### src/rtl/cobro_pago.sv
// cobro_pago: payment responder for the payment-menu FSM.
// Takes a cash (EFE) or card (TAR) request, collects coins or waits for the
// card terminal, pays back change one coin per cycle and reports the outcome
// to the menu with a one-cycle PAGO_OK / PAGO_NO pulse. All outputs are registered.
module cobro_pago #(
    parameter int W     = 8,
    parameter int T_TAR = 16
) (
    input  logic         clk,
    input  logic         reset,
    input  logic         EFE,
    input  logic         TAR,
    input  logic [W-1:0] PRECIO,
    input  logic         M1,
    input  logic         M5,
    input  logic         M10,
    input  logic         TOK,
    input  logic         TRECH,
    input  logic         CLC,
    output logic         OCUP,
    output logic [W:0]   CRED,
    output logic         D1,
    output logic         D5,
    output logic         D10,
    output logic         PAGO_OK,
    output logic         PAGO_NO
);

    typedef enum logic [2:0] {
        IDLE,
        COBRO,
        TARJ,
        VUELTO,
        LISTO
    } state_t;

    localparam logic [W:0] CRED_MAX = '1;
    localparam logic [W:0] ONE      = (W+1)'(1);
    localparam logic [W:0] FIVE     = (W+1)'(5);
    localparam logic [W:0] TEN      = (W+1)'(10);
    localparam logic [7:0] TIMEOUT  = 8'(T_TAR);

    state_t       state;
    logic [W-1:0] precio_q;
    logic [W:0]   change;
    logic [7:0]   timer;
    logic         fail;
    logic [W:0]   cred_next;
    logic [W:0]   precio_ext;

    // Adds this cycle's coins to the credit, clamping at the register maximum
    // so a long stream of coins can never wrap the credit back to a small value.
    function automatic logic [W:0] sat_add(input logic [W:0] a, input logic m1,
                                           input logic m5, input logic m10);
        logic [W+2:0] s;
        s = {2'b00, a} + (W+3)'(m1)
            + (m5  ? (W+3)'(5)  : '0)
            + (m10 ? (W+3)'(10) : '0);
        sat_add = (s > {2'b00, CRED_MAX}) ? CRED_MAX : s[W:0];
    endfunction

    assign cred_next  = sat_add(CRED, M1, M5, M10);
    assign precio_ext = {1'b0, precio_q};

    // Single controller: state, credit, change, card timer and every registered output.
    always_ff @(posedge clk) begin
        if (!reset) begin
            state   <= IDLE;
            CRED    <= '0;
            change  <= '0;
            timer   <= '0;
            fail    <= 1'b0;
            OCUP    <= 1'b0;
            D1      <= 1'b0;
            D5      <= 1'b0;
            D10     <= 1'b0;
            PAGO_OK <= 1'b0;
            PAGO_NO <= 1'b0;
        end else begin
            // Dispense and result lines are pulses: low unless set below.
            D1      <= 1'b0;
            D5      <= 1'b0;
            D10     <= 1'b0;
            PAGO_OK <= 1'b0;
            PAGO_NO <= 1'b0;
            case (state)
                IDLE: begin
                    if (EFE) begin
                        precio_q <= PRECIO;
                        CRED     <= '0;
                        OCUP     <= 1'b1;
                        state    <= COBRO;
                    end else if (TAR) begin
                        precio_q <= PRECIO;
                        timer    <= '0;
                        OCUP     <= 1'b1;
                        state    <= TARJ;
                    end
                end
                COBRO: begin
                    if (CLC) begin
                        // Cancel refunds what was already in; coins arriving
                        // on the cancel cycle are not counted.
                        change <= CRED;
                        fail   <= 1'b1;
                        state  <= VUELTO;
                    end else begin
                        CRED <= cred_next;
                        if (cred_next >= precio_ext) begin
                            change <= cred_next - precio_ext;
                            fail   <= 1'b0;
                            state  <= VUELTO;
                        end
                    end
                end
                TARJ: begin
                    timer <= timer + 8'd1;
                    if (CLC || TRECH) begin
                        fail    <= 1'b1;
                        PAGO_NO <= 1'b1;
                        state   <= LISTO;
                    end else if (TOK) begin
                        fail    <= 1'b0;
                        PAGO_OK <= 1'b1;
                        state   <= LISTO;
                    end else if (timer == TIMEOUT) begin
                        fail    <= 1'b1;
                        PAGO_NO <= 1'b1;
                        state   <= LISTO;
                    end
                end
                VUELTO: begin
                    // Largest coin first; the result pulse is raised on the
                    // edge that enters LISTO so it is visible during LISTO.
                    if (change >= TEN) begin
                        D10    <= 1'b1;
                        change <= change - TEN;
                    end else if (change >= FIVE) begin
                        D5     <= 1'b1;
                        change <= change - FIVE;
                    end else if (change >= ONE) begin
                        D1     <= 1'b1;
                        change <= change - ONE;
                    end else begin
                        PAGO_OK <= ~fail;
                        PAGO_NO <= fail;
                        state   <= LISTO;
                    end
                end
                LISTO: begin
                    CRED  <= '0;
                    OCUP  <= 1'b0;
                    state <= IDLE;
                end
                default: begin
                    OCUP  <= 1'b0;
                    state <= IDLE;
                end
            endcase
        end
    end

endmodule

### config.mk
export PLATFORM = asap7
export DESIGN_NAME = cobro_pago
export DESIGN_NICKNAME = d
export VERILOG_FILES = /design/src/rtl/cobro_pago.sv
export SDC_FILE = /design/constraint.sdc
export NUM_CORES = 1
export LEC_CHECK = 0
export BUFFER_PORTS_ARGS = -buffer_cell BUFx3_ASAP7_75t_R
export CORE_ASPECT_RATIO = 0.9
export CORE_MARGIN = 1
export CORE_UTILIZATION = 50
export CORNER = TC
export CTS_BUF_LIST = BUFx16f_ASAP7_75t_R
export DETAILED_ROUTE_END_ITERATION = 8
export PLACE_DENSITY_LB_ADDON = 0.3
export RECOVER_POWER = 100
export REMOVE_ABC_BUFFERS = 1
export SETUP_SLACK_MARGIN = 30.0
export SYNTH_ARGS = -nofsm -noshare
export SYNTH_HDL_FRONTEND = slang
export SYNTH_SLANG_ARGS = --single-unit
### constraint.sdc
# times in ps, capacitances in fF
create_clock -name clk -period 1040 [get_ports clk]
set_input_delay 52 -clock clk [delete_from_list [all_inputs] [get_ports clk]]
set_output_delay 52 -clock clk [all_outputs]
set_load 1 [all_outputs]
# ---- Yosys cells after proc, flatten, opt, wreduce, memory -nomap -nowiden
# Index checks and enable logic that the tools add are counted.
dict set report word_totals {
  reg_bits 44
  in_bits 18
  out_inout_bits 15
  wordCells 116
}
dict set report classes {
  addsub 8
  order_cmp 5
  n_eq_ne 16
  mux 53
  bitwise_logic 4
  n_reduce_logical 18
}
# op n
set op_table {}
lappend op_table {{2-to-1 mux 9 bit} 8}
lappend op_table {{2-to-1 mux 3 bit} 11}
lappend op_table {{2-to-1 mux 8 bit} 4}
lappend op_table {{case mux 9 bit (3 select lines)} 1}
lappend op_table {{2-to-1 mux 1 bit} 21}
lappend op_table {{case mux 9 bit (2 select lines)} 1}
lappend op_table {{case mux 8 bit (2 select lines)} 1}
lappend op_table {{AND reduction 3 bit} 5}
lappend op_table {{inequality test 2 bit, second input constant} 7}
lappend op_table {{case mux 3 bit (4 select lines)} 1}
lappend op_table {{adder 10 x 3 -> 11 bit} 1}
lappend op_table {{adder 11 x 4 -> 11 bit} 1}
lappend op_table {{greater-than comparator 11 x 9 -> 1 bit, second input constant} 1}
lappend op_table {{adder 9 x 1 -> 10 bit} 1}
lappend op_table {{>= comparator 9 x 1 -> 1 bit, second input constant} 1}
lappend op_table {{>= comparator 9 x 3 -> 1 bit, second input constant} 1}
lappend op_table {{>= comparator 9 x 4 -> 1 bit, second input constant} 1}
lappend op_table {{>= comparator 9 x 8 -> 1 bit} 1}
lappend op_table {{subtractor 9 x 1 -> 9 bit, second input constant} 1}
lappend op_table {{subtractor 9 x 3 -> 9 bit, second input constant} 1}
lappend op_table {{subtractor 9 x 4 -> 9 bit, second input constant} 1}
lappend op_table {{subtractor 9 x 8 -> 9 bit} 1}
lappend op_table {{adder 8 x 1 -> 8 bit, second input constant} 1}
lappend op_table {{== test 8 x 5 -> 1 bit, second input constant} 1}
lappend op_table {{other kinds (16)} 30}

# ---- Logic depth before layout (Yosys ltp)
# Gate-level depths: netlist of the first run.
dict set report logic_depth {
  word_depth 9
  mapped_depth 18
  mapped_depth_nobuf 17
}

# ---- Least setup slack after synthesis of the first run
# No wires, ideal clock.
dict set report synth_path {
  path_type {input port to flip-flop}
  start {input port M5}
  end {register change[1]}
  setup_time_ps 20.1
  arrival_ps 512.5
  path_slack_ps 507.4
  cell_stages 16
  path_buffers 1
  cell_sequence {BUFx2 -> INVx2 -> FAx1 -> INVx1 -> FAx1 -> OR2x2 -> AO221x1 -> AND3x1 -> XNOR2x2 -> OA21x2 -> AO21x1 -> AND4x1 -> AO21x1 -> AOI21x1 -> OR2x2 -> OA211x2}
}
dict set report synth_via {
  elab_chain_cells 9
  elab_cells_between_ends 12
  cone_classes {add/sub (3); order compare (2); eq/ne (1); mux (5); reduce/logical (1)}
}
# element line
set synth_lines {}
lappend synth_lines {{start: declaration} 15} ;# input logic M5,
lappend synth_lines {{2-to-1 mux 3 bit (*)} 57} ;# + (m5 ? (W+3)'(5) : '0)
lappend synth_lines {{adder 10 x 3 -> 11 bit (*)} 57}
lappend synth_lines {{adder 11 x 4 -> 11 bit (*)} 58} ;# + (m10 ? (W+3)'(10) : '0);
lappend synth_lines {{greater-than comparator 11 x 9 -> 1 bit} 59} ;# sat_add = (s > {2'b00, CRED_MAX}) ? CRED_MAX : s[W:0];
lappend synth_lines {{2-to-1 mux 9 bit (*)} 59}
lappend synth_lines {{subtractor 9 x 8 -> 9 bit} 110} ;# change <= cred_next - precio_ext;
lappend synth_lines {{2-to-1 mux 9 bit} 109} ;# if (cred_next >= precio_ext) begin
lappend synth_lines {{2-to-1 mux 9 bit} 101} ;# if (CLC) begin
lappend synth_lines {{case mux 9 bit (2 select lines)} 86} ;# case (state)
lappend synth_lines {{end signal: assignment} 110}
lappend synth_lines {{end signal: assignment} 137} ;# change <= change - TEN;
lappend synth_lines {{end signal: assignment} 140} ;# change <= change - FIVE;
lappend synth_lines {{end: declaration} 45} ;# logic [W:0] change;
# Every way passes the cells marked *; elsewhere a longest branch is shown, timed or not. The select of a mux whose other input is x is not followed.
# A chain may end at the register's enable or synchronous reset.

# ---- Final worst setup path of the first run
dict set report layout_path {
  start {register CRED[0]}
  end {register change[0]}
}
dict set report layout_via {
  elab_chain_cells 9
  elab_cells_between_ends 12
  cone_classes {add/sub (4); order compare (2); eq/ne (1); mux (4); reduce/logical (1)}
}
# element line
set layout_lines {}
lappend layout_lines {{start: declaration} 21} ;# output logic [W:0] CRED,
lappend layout_lines {{start signal: assignment} 108} ;# CRED <= cred_next;
lappend layout_lines {{adder 9 x 1 -> 10 bit} 56} ;# s = {2'b00, a} + (W+3)'(m1)
lappend layout_lines {{adder 10 x 3 -> 11 bit} 57}
lappend layout_lines {{adder 11 x 4 -> 11 bit} 58}
lappend layout_lines {{greater-than comparator 11 x 9 -> 1 bit} 59}
lappend layout_lines {{2-to-1 mux 9 bit} 59}
lappend layout_lines {{subtractor 9 x 8 -> 9 bit} 110}
lappend layout_lines {{2-to-1 mux 9 bit} 109}
lappend layout_lines {{2-to-1 mux 9 bit} 101}
lappend layout_lines {{case mux 9 bit (2 select lines)} 86}
# Parallel ways exist; a longest one is shown, timed or not. The select of a mux whose other input is x is not followed.

==> results.ini, run 1 <==
[timing]
max_clock_freq_ghz = 1.827
fin_crit_ps = 547.5
fin_setup_tns_ps = 0
rsz0062_at_grt = no
fin_crit_sh_pct = 52.64
tightest_slew_ps = 151.5
setup_violations = 0
relSlewSlack_pct = 52.67
maxSlewViolCount = 0
clock_skew_ps = 3.213
hold_viol = 0

[clock_network]
cts.sinks = 44
cts_buffers = 5
htree_levels = 2
clock_latency_ps = 41
path_clk_slew_ps = 12
post_cts_resized = 0
cts_root_buf = BUFx16f
clockBufferDepth = 2
cts_setup_buffers = 0
postCtsHoldBufs = 0
cts_tree = done

[synth]
yosysMostFrequentCell = DFFHQNx1
yosysTopAreaCellShare_pct = 26.70
ys_async_sr_fraction_pct = 0
synth_cells = 402
synth.area.top_cells = DFFHQNx1, AO21x1, NOR2x1
synth_area_per_cell_um2 = 0.1195
ys_seq_elements = 44
netlist_top_cells_count = DFFHQNx1, AO21x1, INVx1, NOR2x1, OR3x1
yosys_warnings = 1
synth_cell_type_count = 45
synth_sequential_area_ratio_pct = 26.70
synth_top_area_cell = DFFHQNx1
synthFlopType = DFFHQNx1
syn_area_um2 = 48.06

[pwr]
p_comb_share_pct = 48.7
p_leak_nw = 47.42
internal_power_mw = 0.1718
p_sw_mw = 0.09872
ir_drop_mv = 1.540
p_per_area_nw_per_um2 = 5107
finalPower_mw = 0.2705
seq_power_share_pct = 30.2
power_frac_clock_pct = 21.1
swShare_pct = 36.49

[critical_path]
critPathCaptureType = flop
crit_arrival_ps = 570
critPathSlowestCell = DFFHQNx1
cpLargestDelayFamily = compound AO/OA/AOI/OAI gates
worstPathCellList = FAx1 > INVx1 > FAx1 > OR2x2 > AO221x1 > AND3x1 > XNOR2x2 > OA21x2 > AO21x1 > AND4x1 > AO21x1 > AO21x1 > OA211x2 > AOI211x1
worst-setup-path-type = flop to flop
cp_num_cells = 14
cp_max_fo = 8
cp_slowest_stage_delay_ps = 68
ff2ff_path_depth = 14
crit_buf_inv = 1
cp_common_cell = AO21x1
crit_path_start_kind = flop
worstPathRequired_ps = 1062

[global_route]
overflow = 0
grt_pass1_vias = 3408
grt_max_degree = 30
grt_pass1_wl_um = 1488
track_usage_pct = 8.093

[routing]
dr.first_iter.drc_count = 65
vias = 3581
first_pass_iters = 4
ant_nets = 0
routedWlPerCell_um = 1.822
finalWirelength_um = 898
vias_per_cell = 7.264
route.detailed.drc = 0

[die]
core_um2 = 94.19
fp.dieW_um = 12.33
ios = 33
die_area_um2 = 139.4
initial_core_util_pct = 51.02
die_h_um = 11.30
rows = 34

[placed_design]
post-dp-hpwl_um = 680.2
numPortBuffers = 32
gp_congestion = 0.5425
dpl_cell_area_um2 = 51.44

[layout]
nNetsFinal = 445
stdcell_area_um2 = 52.97
area_growth_pct = 10.22
final_util_pct = 56.24
antenna_cells = 0
drive_above_1_share_pct = 33.88
nFillCells = 515

[job]
max_cap_violations = 0

[worst_hold_path]
whs_path_depth = 2
hold_path.class = input port to flop

[status]
outcome = finished clean

-- metrics by stage --
step	instances	hold WS, ps	setup WS [ps]
6_report	493	31.13	492.5
5_1_grt	493	31.07	472.0
4_1_cts	493	30.34	503.1
3_5_place_dp	485	71.40	486.3
3_3_place_gp	485	70.33	497.5
2_1_floorplan	385	53.85	533.5
-- power groups by stage --
stage,clock network (mW),registers (mW),logic (mW)
after detailed placement,0,0.0831,0.132
after CTS,0.0573,0.0818,0.132
after floorplan,0,0.0811,0.118
after global routing,0.0586,0.0828,0.138
after global placement,0,0.0829,0.131
final,0.0572,0.0816,0.132
-- registers in the layout (all words and copies together), names as in the netlist --
signal	flops
OCUP	1
D1	1
CRED	9
fail	1
PAGO_OK	1
D5	1
PAGO_NO	1
precio_q	8
timer	8
D10	1
change	9
state	3
-- worst paths after layout --
kind	from	end	slack (ps)
worst max register to register	CRED[0]$_SDFFE_PN0P_	change[0]$_SDFFE_PN0P_	493
worst min register to register	timer[4]$_SDFFE_PN0P_	timer[4]$_SDFFE_PN0P_	71
worst min-delay path	PRECIO[7]	precio_q[7]$_DFFE_PP_	31
worst max-delay path	CRED[0]$_SDFFE_PN0P_	change[0]$_SDFFE_PN0P_	493
-- metal layers --
metal	up-vias	GRT usage [%]	part of all wire [%]	wire (µm)
M7	-	0	0	0
M6	0	0	0	0
M5	0	2.006	2.4	22
M4	26	1.973	8.2	74
M3	177	17.09	50	445
M2	1942	18.07	40	356
M1	1436	-	-	-
-- worst register-to-register path: stages, from the launching register on --
cell      delay (ps)
DFFHQNx1          68
FAx1              54
INVx1             28
FAx1              40
OR2x2             31
AO221x1           29
AND3x1            29
XNOR2x2           40
OA21x2            30
AO21x1            28
AND4x1            20
AO21x1            26
AO21x1            41
OA211x2           51
AOI211x1          15
-- placed cells by master (no fill, tap or decap), drive strengths merged, types with 2 or more instances in the layout --
cell type,instances
FA,3
AOI211,2
OA21,17
OAI22,10
OR4,2
AO211,3
AOI21,11
AO221,4
AO21,45
XNOR2,12
XOR2,8
AO32,3
AND4,12
NAND2,21
AOI22,3
BUF,37
NOR2,25
OR2,12
OA31,2
AND2,23
INV,51
OR3,22
DFFHQN,44
MAJ,4
OA211,17
AO22,2
AND3,20
OAI21,6
-- logic make-up after synthesis --
group | share of synthesized area (%)
AO/OA/AOI/OAI | 29.95
XOR/XNOR | 6.735
adder cells (fa/ha/maj) | 2.367
buffers and inverters | 7.585
flip-flops | 26.70
AND/OR/NAND/NOR | 26.67
-- area by class of cell --
class,count,area (µm²),area share [%]
flip-flops and latches,44,12.83,24.22
inverters,48,2.202,4.156
multi-input cells,293,31.45,59.37
clock inverters,3,0.2770,0.5230
repair buffers,32,2.624,4.955
clock buffers,5,1.604,3.028
well taps,68,1.983,3.743
Power figures use the tool's default switching activity.
==> run 2: changes to the inputs <==
- ABC_AREA: default -> 1
- clock period: 1040 -> 450 ps (I/O delays scaled with it)
==> run 2 against run 1 <==
Sequential power up 150%. Non-clock buffer count up 24. Fmax up 22%. The flow now finishes with violations (negative setup slack). Largest power group unchanged. Clock-buffer cell count up 1.
==> results.ini, run 2 <==
[job]
max_cap_violations = 0

[critical_path]
crit_path_start_kind = flop
critPathSlowestCell = DFFHQNx1
critPathCaptureType = flop
crit_arrival_ps = 480
worstPathRequired_ps = 480
cp_common_cell = NOR2x1
r2r_slack_ps = -0.006
r2r_end = fail$_SDFFE_PN0P_
worst-setup-path-type = flop to flop
cp-startpoint = CRED[0]$_SDFFE_PN0P_
r2r_start = CRED[0]$_SDFFE_PN0P_
cp_max_fo = 6
ff2ff_path_depth = 16
cp_slowest_stage_delay_ps = 58
worstPathCellList = FAx1 > INVx2 > FAx1 > INVx1 > NOR2x1 > OAI21x1 > NOR2x1 > OAI21x1 > XNOR2x1 > NOR2x1 > AOI21x1 > OAI21x1 > AOI21x1 > NOR2x1 > AOI21x1 > OA21x2

[pwr]
seq_power_share_pct = 26.1
ir_drop_mv = 5.409
p_leak_nw = 54.91
p_per_area_nw_per_um2 = 12760
swShare_pct = 42.26
p_sw_mw = 0.3261
internal_power_mw = 0.4456
power_frac_clock_pct = 19.0
p_comb_share_pct = 54.8

[timing]
tightest_slew_ps = 134.2
fin_ws_ps = -0.005551
maxSlewViolCount = 0
setup_violations = 1
max_clock_freq_ghz = 2.222
fin_crit_sh_pct = 100.0
hold_viol = 0
rsz0062_at_grt = yes
clock_skew_ps = 3.948
relSlewSlack_pct = 58.06
fin_crit_ps = 450.0

[layout]
final_common_cell = INVx1
area_growth_pct = 13.92
final_cells = 589
final_util_pct = 59.26
nNetsFinal = 539
nFillCells = 598
drive_above_1_share_pct = 30.64
reg.largest.list = CRED x9, change x9
antenna_cells = 0
final_cell_mix = INVx1, NOR2x1, DFFHQNx1

[placed_design]
gp_congestion = 0.5650
pre_cts_slack_ps = 1.419
numPortBuffers = 32
post-dp-hpwl_um = 806.1
dp.cells = 575

[worst_hold_path]
hold_end = precio_q[0]$_DFFE_PP_
hold_path.class = input port to flop
whs_path_depth = 2
worstHoldStart = PRECIO[0]

[synth]
ys_async_sr_fraction_pct = 0
synthFlopType = DFFHQNx1
synth.area.top_cells = DFFHQNx1, NOR2x1, AOI21x1
synth_area_per_cell_um2 = 0.1127
synth_sequential_area_ratio_pct = 24.17
synth_cells = 471
ys_seq_elements = 44
synth_top_area_cell = DFFHQNx1
syn_area_um2 = 53.09
yosys_warnings = 1
yosysTopAreaCellShare_pct = 24.17
synth_cell_type_count = 41
yosysMostFrequentCell = INVx1
netlist_top_cells_count = INVx1, NOR2x1, DFFHQNx1, NAND2x1, AOI21x1

[routing]
dr.first_iter.drc_count = 60
routedWlPerCell_um = 1.701
ant_nets = 0
m2_length_um = 436
wl_m4_um = 72
route.detailed.drc = 0
first_pass_iters = 3
vias = 3875
wl_m3_um = 473
vias_per_cell = 6.579
finalWirelength_um = 1002

[global_route]
grt_max_degree = 21
grt_pass1_wl_um = 1647
overflow = 0
track_usage_pct = 8.345
grt_pass1_vias = 3602

[clock_network]
cts_root_buf = BUFx16f
cts_buffers = 5
clockBufferDepth = 2
cts_tree = done
postCtsHoldBufs = 0
htree_levels = 2
clock_latency_ps = 42
cts.sinks = 44
path_clk_slew_ps = 15

[status]
outcome = complete, but fails checks
violations = negative setup slack

[die]
rows = 35
die_h_um = 11.78
die_area_um2 = 151.4
fp.dieW_um = 12.86
core_um2 = 102.1
ios = 33
initial_core_util_pct = 52.01

run 2: routing by layer:
metal	track usage, %	up-vias	part of all wire (%)
M5	1.599	0	1.9
M4	1.743	22	7.2
M7	0	-	0
M1	-	1601	-
M3	16.34	171	47
M2	20.73	2081	44
M6	0	0	0
run 2: through the flow:
step           power [mW]  cell area (µm²)  setup TNS (ps)  hold WS (ps)
6_report           0.7718            60.48       -0.005551         2.208
2_1_floorplan      0.5535            51.37          -20.48         22.96
5_1_grt            0.7988            60.48          -235.1         1.002
3_5_place_dp       0.6187            57.93               0         48.51
3_3_place_gp       0.6143            57.93               0         48.39
4_1_cts            0.7705            60.39               0         2.635
run 2: worst max-delay path: cells and delay by family, from the launching register on:
kind,cells,cell delay (ps)
buffers and inverters,2,44
flip-flops,1,58
AO/OA/AOI/OAI,7,164
XOR/XNOR,1,29
adder cells (fa/ha/maj),2,58
AND/OR/NAND/NOR,4,83
run 2: area by class of cell:
type	count	area [µm²]	share of cell area [%]
Sequential cell	44	12.83	21.22
Timing Repair Buffer	56	4.739	7.835
Inverter	87	4.097	6.774
Clock buffer	6	1.925	3.182
Clock inverter	2	0.1895	0.3134
Multi-Input combinational cell	324	34.66	57.30
Tap cell	70	2.041	3.375
run 2: cell families after synthesis:
logic type | after synthesis | share of synthesized area [%]
XOR/XNOR | 13 | 3.955
flip-flops | 44 | 24.17
AND/OR/NAND/NOR | 171 | 31.31
buffers and inverters | 104 | 10.93
AO/OA/AOI/OAI | 135 | 28.23
adder cells (fa/ha/maj) | 4 | 1.401
run 2: what timing repair did:
| item | 4_1_cts | 5_1_grt |
|---|---|---|
| gates resized for setup | 3 | 1 |
| gates cloned | 0 | 1 |
| endpoints found under the setup margin | 12 | 13 |
| setup buffers | 3 | 2 |
| endpoints found under the hold margin | 0 | 0 |
| pin swaps | 13 | 10 |
run 2: power by group through the flow:
stage | Clock [mW] | Sequential (mW) | Combinational, mW
final | 0.147 | 0.202 | 0.423
after global placement | 0 | 0.204 | 0.410
after CTS | 0.148 | 0.202 | 0.421
after detailed placement | 0 | 0.205 | 0.414
after global routing | 0.152 | 0.203 | 0.444
after floorplan | 0 | 0.199 | 0.355
run 2: worst max-delay path by stage:
stage / cells past startpoint / to
after global routing: 17 / change[8]$_SDFFE_PN0P_
after detailed placement: 16 / change[2]$_SDFFE_PN0P_
after global placement: 16 / change[2]$_SDFFE_PN0P_
final: 16 / fail$_SDFFE_PN0P_
after CTS: 16 / change[0]$_SDFFE_PN0P_
after floorplan: 16 / change[2]$_SDFFE_PN0P_
==> run 3: changes to the inputs <==
- CORE_UTILIZATION: 50 -> 30
==> run 3 against run 2 <==
The run still ends with negative setup slack unresolved. First-iteration DRC count grew 13%. Sequential share of layout area decreased by 0.29 points. Core utilization decreased by 24 points. Worst setup slack got worse by 0.77 ps. Clock power shrank 9.5%. Fmax is 0.17% lower.
==> results.ini, run 3 (synthesized netlist as in run 2, its figures left out) <==
[clock_network]
cts_root_buf = BUFx16f
cts.sinks = 44
cts_buffers = 5
path_clk_slew_ps = 13
clock_latency_ps = 42
htree_levels = 2
clockBufferDepth = 2
postCtsHoldBufs = 0
cts_tree = done

[pwr]
ir_drop_mv = 3.569
p_comb_share_pct = 56.2
swShare_pct = 42.42
p_sw_mw = 0.3234
internal_power_mw = 0.4389
p_leak_nw = 55.17
power_frac_clock_pct = 17.5
p_per_area_nw_per_um2 = 12430
seq_power_share_pct = 26.3

[worst_hold_path]
hold_path.class = input port to flop

[die]
die_h_um = 14.62
core_um2 = 173.7
initial_core_util_pct = 30.56
ios = 33
fp.dieW_um = 16.02
rows = 46
die_area_um2 = 234.2

[critical_path]
crit_arrival_ps = 480
cpLargestDelayFamily = compound AO/OA/AOI/OAI gates
cp_slowest_stage_delay_ps = 59
cp_common_cell = NOR2x1
cp_max_fo = 6
crit_path_start_kind = flop
worstPathCellList = FAx1 > INVx2 > FAx1 > INVx1 > NOR2x1 > OAI21x1 > NOR2x1 > OAI21x1 > XNOR2x1 > NOR2x1 > AOI21x1 > OAI21x1 > AOI21x1 > NOR2x1 > AOI21x1 > OA21x2
critPathCaptureType = flop
critPathSlowestCell = DFFHQNx1
worst-setup-path-type = flop to flop
worstPathRequired_ps = 479
crit_buf_inv = 2

[timing]
tightest_slew_ps = 145.1
fin_crit_sh_pct = 100.2
fin_setup_tns_ps = -0.7719
hold_viol = 0
fin_hold_ws_ps = 2.573
clock_skew_ps = 3.010
fin_crit_ps = 450.8
setup_violations = 1
max_clock_freq_ghz = 2.218
rsz0062_at_grt = yes
fin_ws_ps = -0.7719
relSlewSlack_pct = 54.67
maxSlewViolCount = 0

[routing]
route.detailed.drc = 0
ant_nets = 0
routedWlPerCell_um = 1.711
vias = 3843
dr.first_iter.drc_count = 68
vias_per_cell = 6.239
first_pass_iters = 2
finalWirelength_um = 1054

[global_route]
grt_pass1_vias = 3700
grt_max_degree = 21
track_usage_pct = 5.664
grt_pass1_wl_um = 1720
overflow = 0

[placed_design]
gp_congestion = 0.5349
dpl_cell_area_um2 = 58.77
post-dp-hpwl_um = 845.1
numPortBuffers = 32

[status]
violations = negative setup slack
outcome = complete, but fails checks

[layout]
nFillCells = 861
ff_latch_area_um2 = 12.83
nNetsFinal = 544
multi_input_area_um2 = 34.66
final_common_cell = INVx1
drive_above_1_share_pct = 30.92
final_cell_mix = INVx1, NOR2x1, DFFHQNx1, BUFx3, NAND2x1
antenna_cells = 0
stdcell_area_um2 = 61.31
area_growth_pct = 15.49
reg.largest.list = CRED x9, change x9

[job]
max_cap_violations = 0

## run 3: power groups by stage
| stage | Combinational, mW | Sequential (mW) | Clock (mW) |
|---|---|---|---|
| final | 0.429 | 0.200 | 0.133 |
| after global routing | 0.453 | 0.203 | 0.139 |
| after CTS | 0.425 | 0.201 | 0.136 |
| after detailed placement | 0.419 | 0.204 | 0 |
| after global placement | 0.417 | 0.203 | 0 |
| after floorplan | 0.355 | 0.199 | 0 |
## run 3: layer usage
layer | vias to the layer above | wire [µm] | global-route usage [%]
M2 | 2064 | 457 | 13.32
M6 | 0 | 0 | 0
M1 | 1611 | - | -
M5 | 0 | 25 | 1.360
M4 | 25 | 72 | 1.403
M7 | - | 0 | 0
M3 | 143 | 498 | 11.29
## run 3: cell type report
| type | instances | area share, % |
|---|---|---|
| well taps | 92 | 4.376 |
| clock buffers | 5 | 2.616 |
| clock inverters | 3 | 0.4518 |
| multi-input cells | 324 | 56.53 |
| repair buffers | 61 | 8.490 |
| inverters | 87 | 6.611 |
| flip-flops and latches | 44 | 20.93 |
## run 3: per-stage QoR
step,instances,total power [mW],setup WS [ps],utilization (%)
after floorplan,454,0.5535,-10.24,-
after global placement,600,0.6199,-4.641,33.83
after detailed placement,600,0.6225,-7.274,33.83
after CTS,613,0.7610,-4.116,35.17
after global routing,616,0.7950,-25.84,35.29
final,616,0.7623,-0.7719,35.29
## run 3: repair_timing
item | 4_1_cts | 5_1_grt
gates resized for setup | 0 | 3
cloned | 1 | 0
pin swaps | 9 | 6
setup buffers | 4 | 3
setup endpoints to repair | 13 | 13
endpoints found under the hold margin | 0 | 0
## run 3: worst paths after layout
kind	cells after the start	slack [ps]	startpoint	endpoint
worst max-delay path	16	-0.8	CRED[0]$_SDFFE_PN0P_	fail$_SDFFE_PN0P_
worst min register to register	2	66	precio_q[0]$_DFFE_PP_	precio_q[0]$_DFFE_PP_
worst min-delay path	2	3	PRECIO[7]	precio_q[7]$_DFFE_PP_
worst max register to register	16	-0.8	CRED[0]$_SDFFE_PN0P_	fail$_SDFFE_PN0P_
## run 3: worst register-to-register path, delay by kind of cell (launching register included)
kind | cells | stage delay [ps]
flops | 1 | 59
xor+xnor | 1 | 29
simple gates | 4 | 82
fa+ha+maj | 2 | 60
compound gates | 7 | 163
buf+inv | 2 | 45
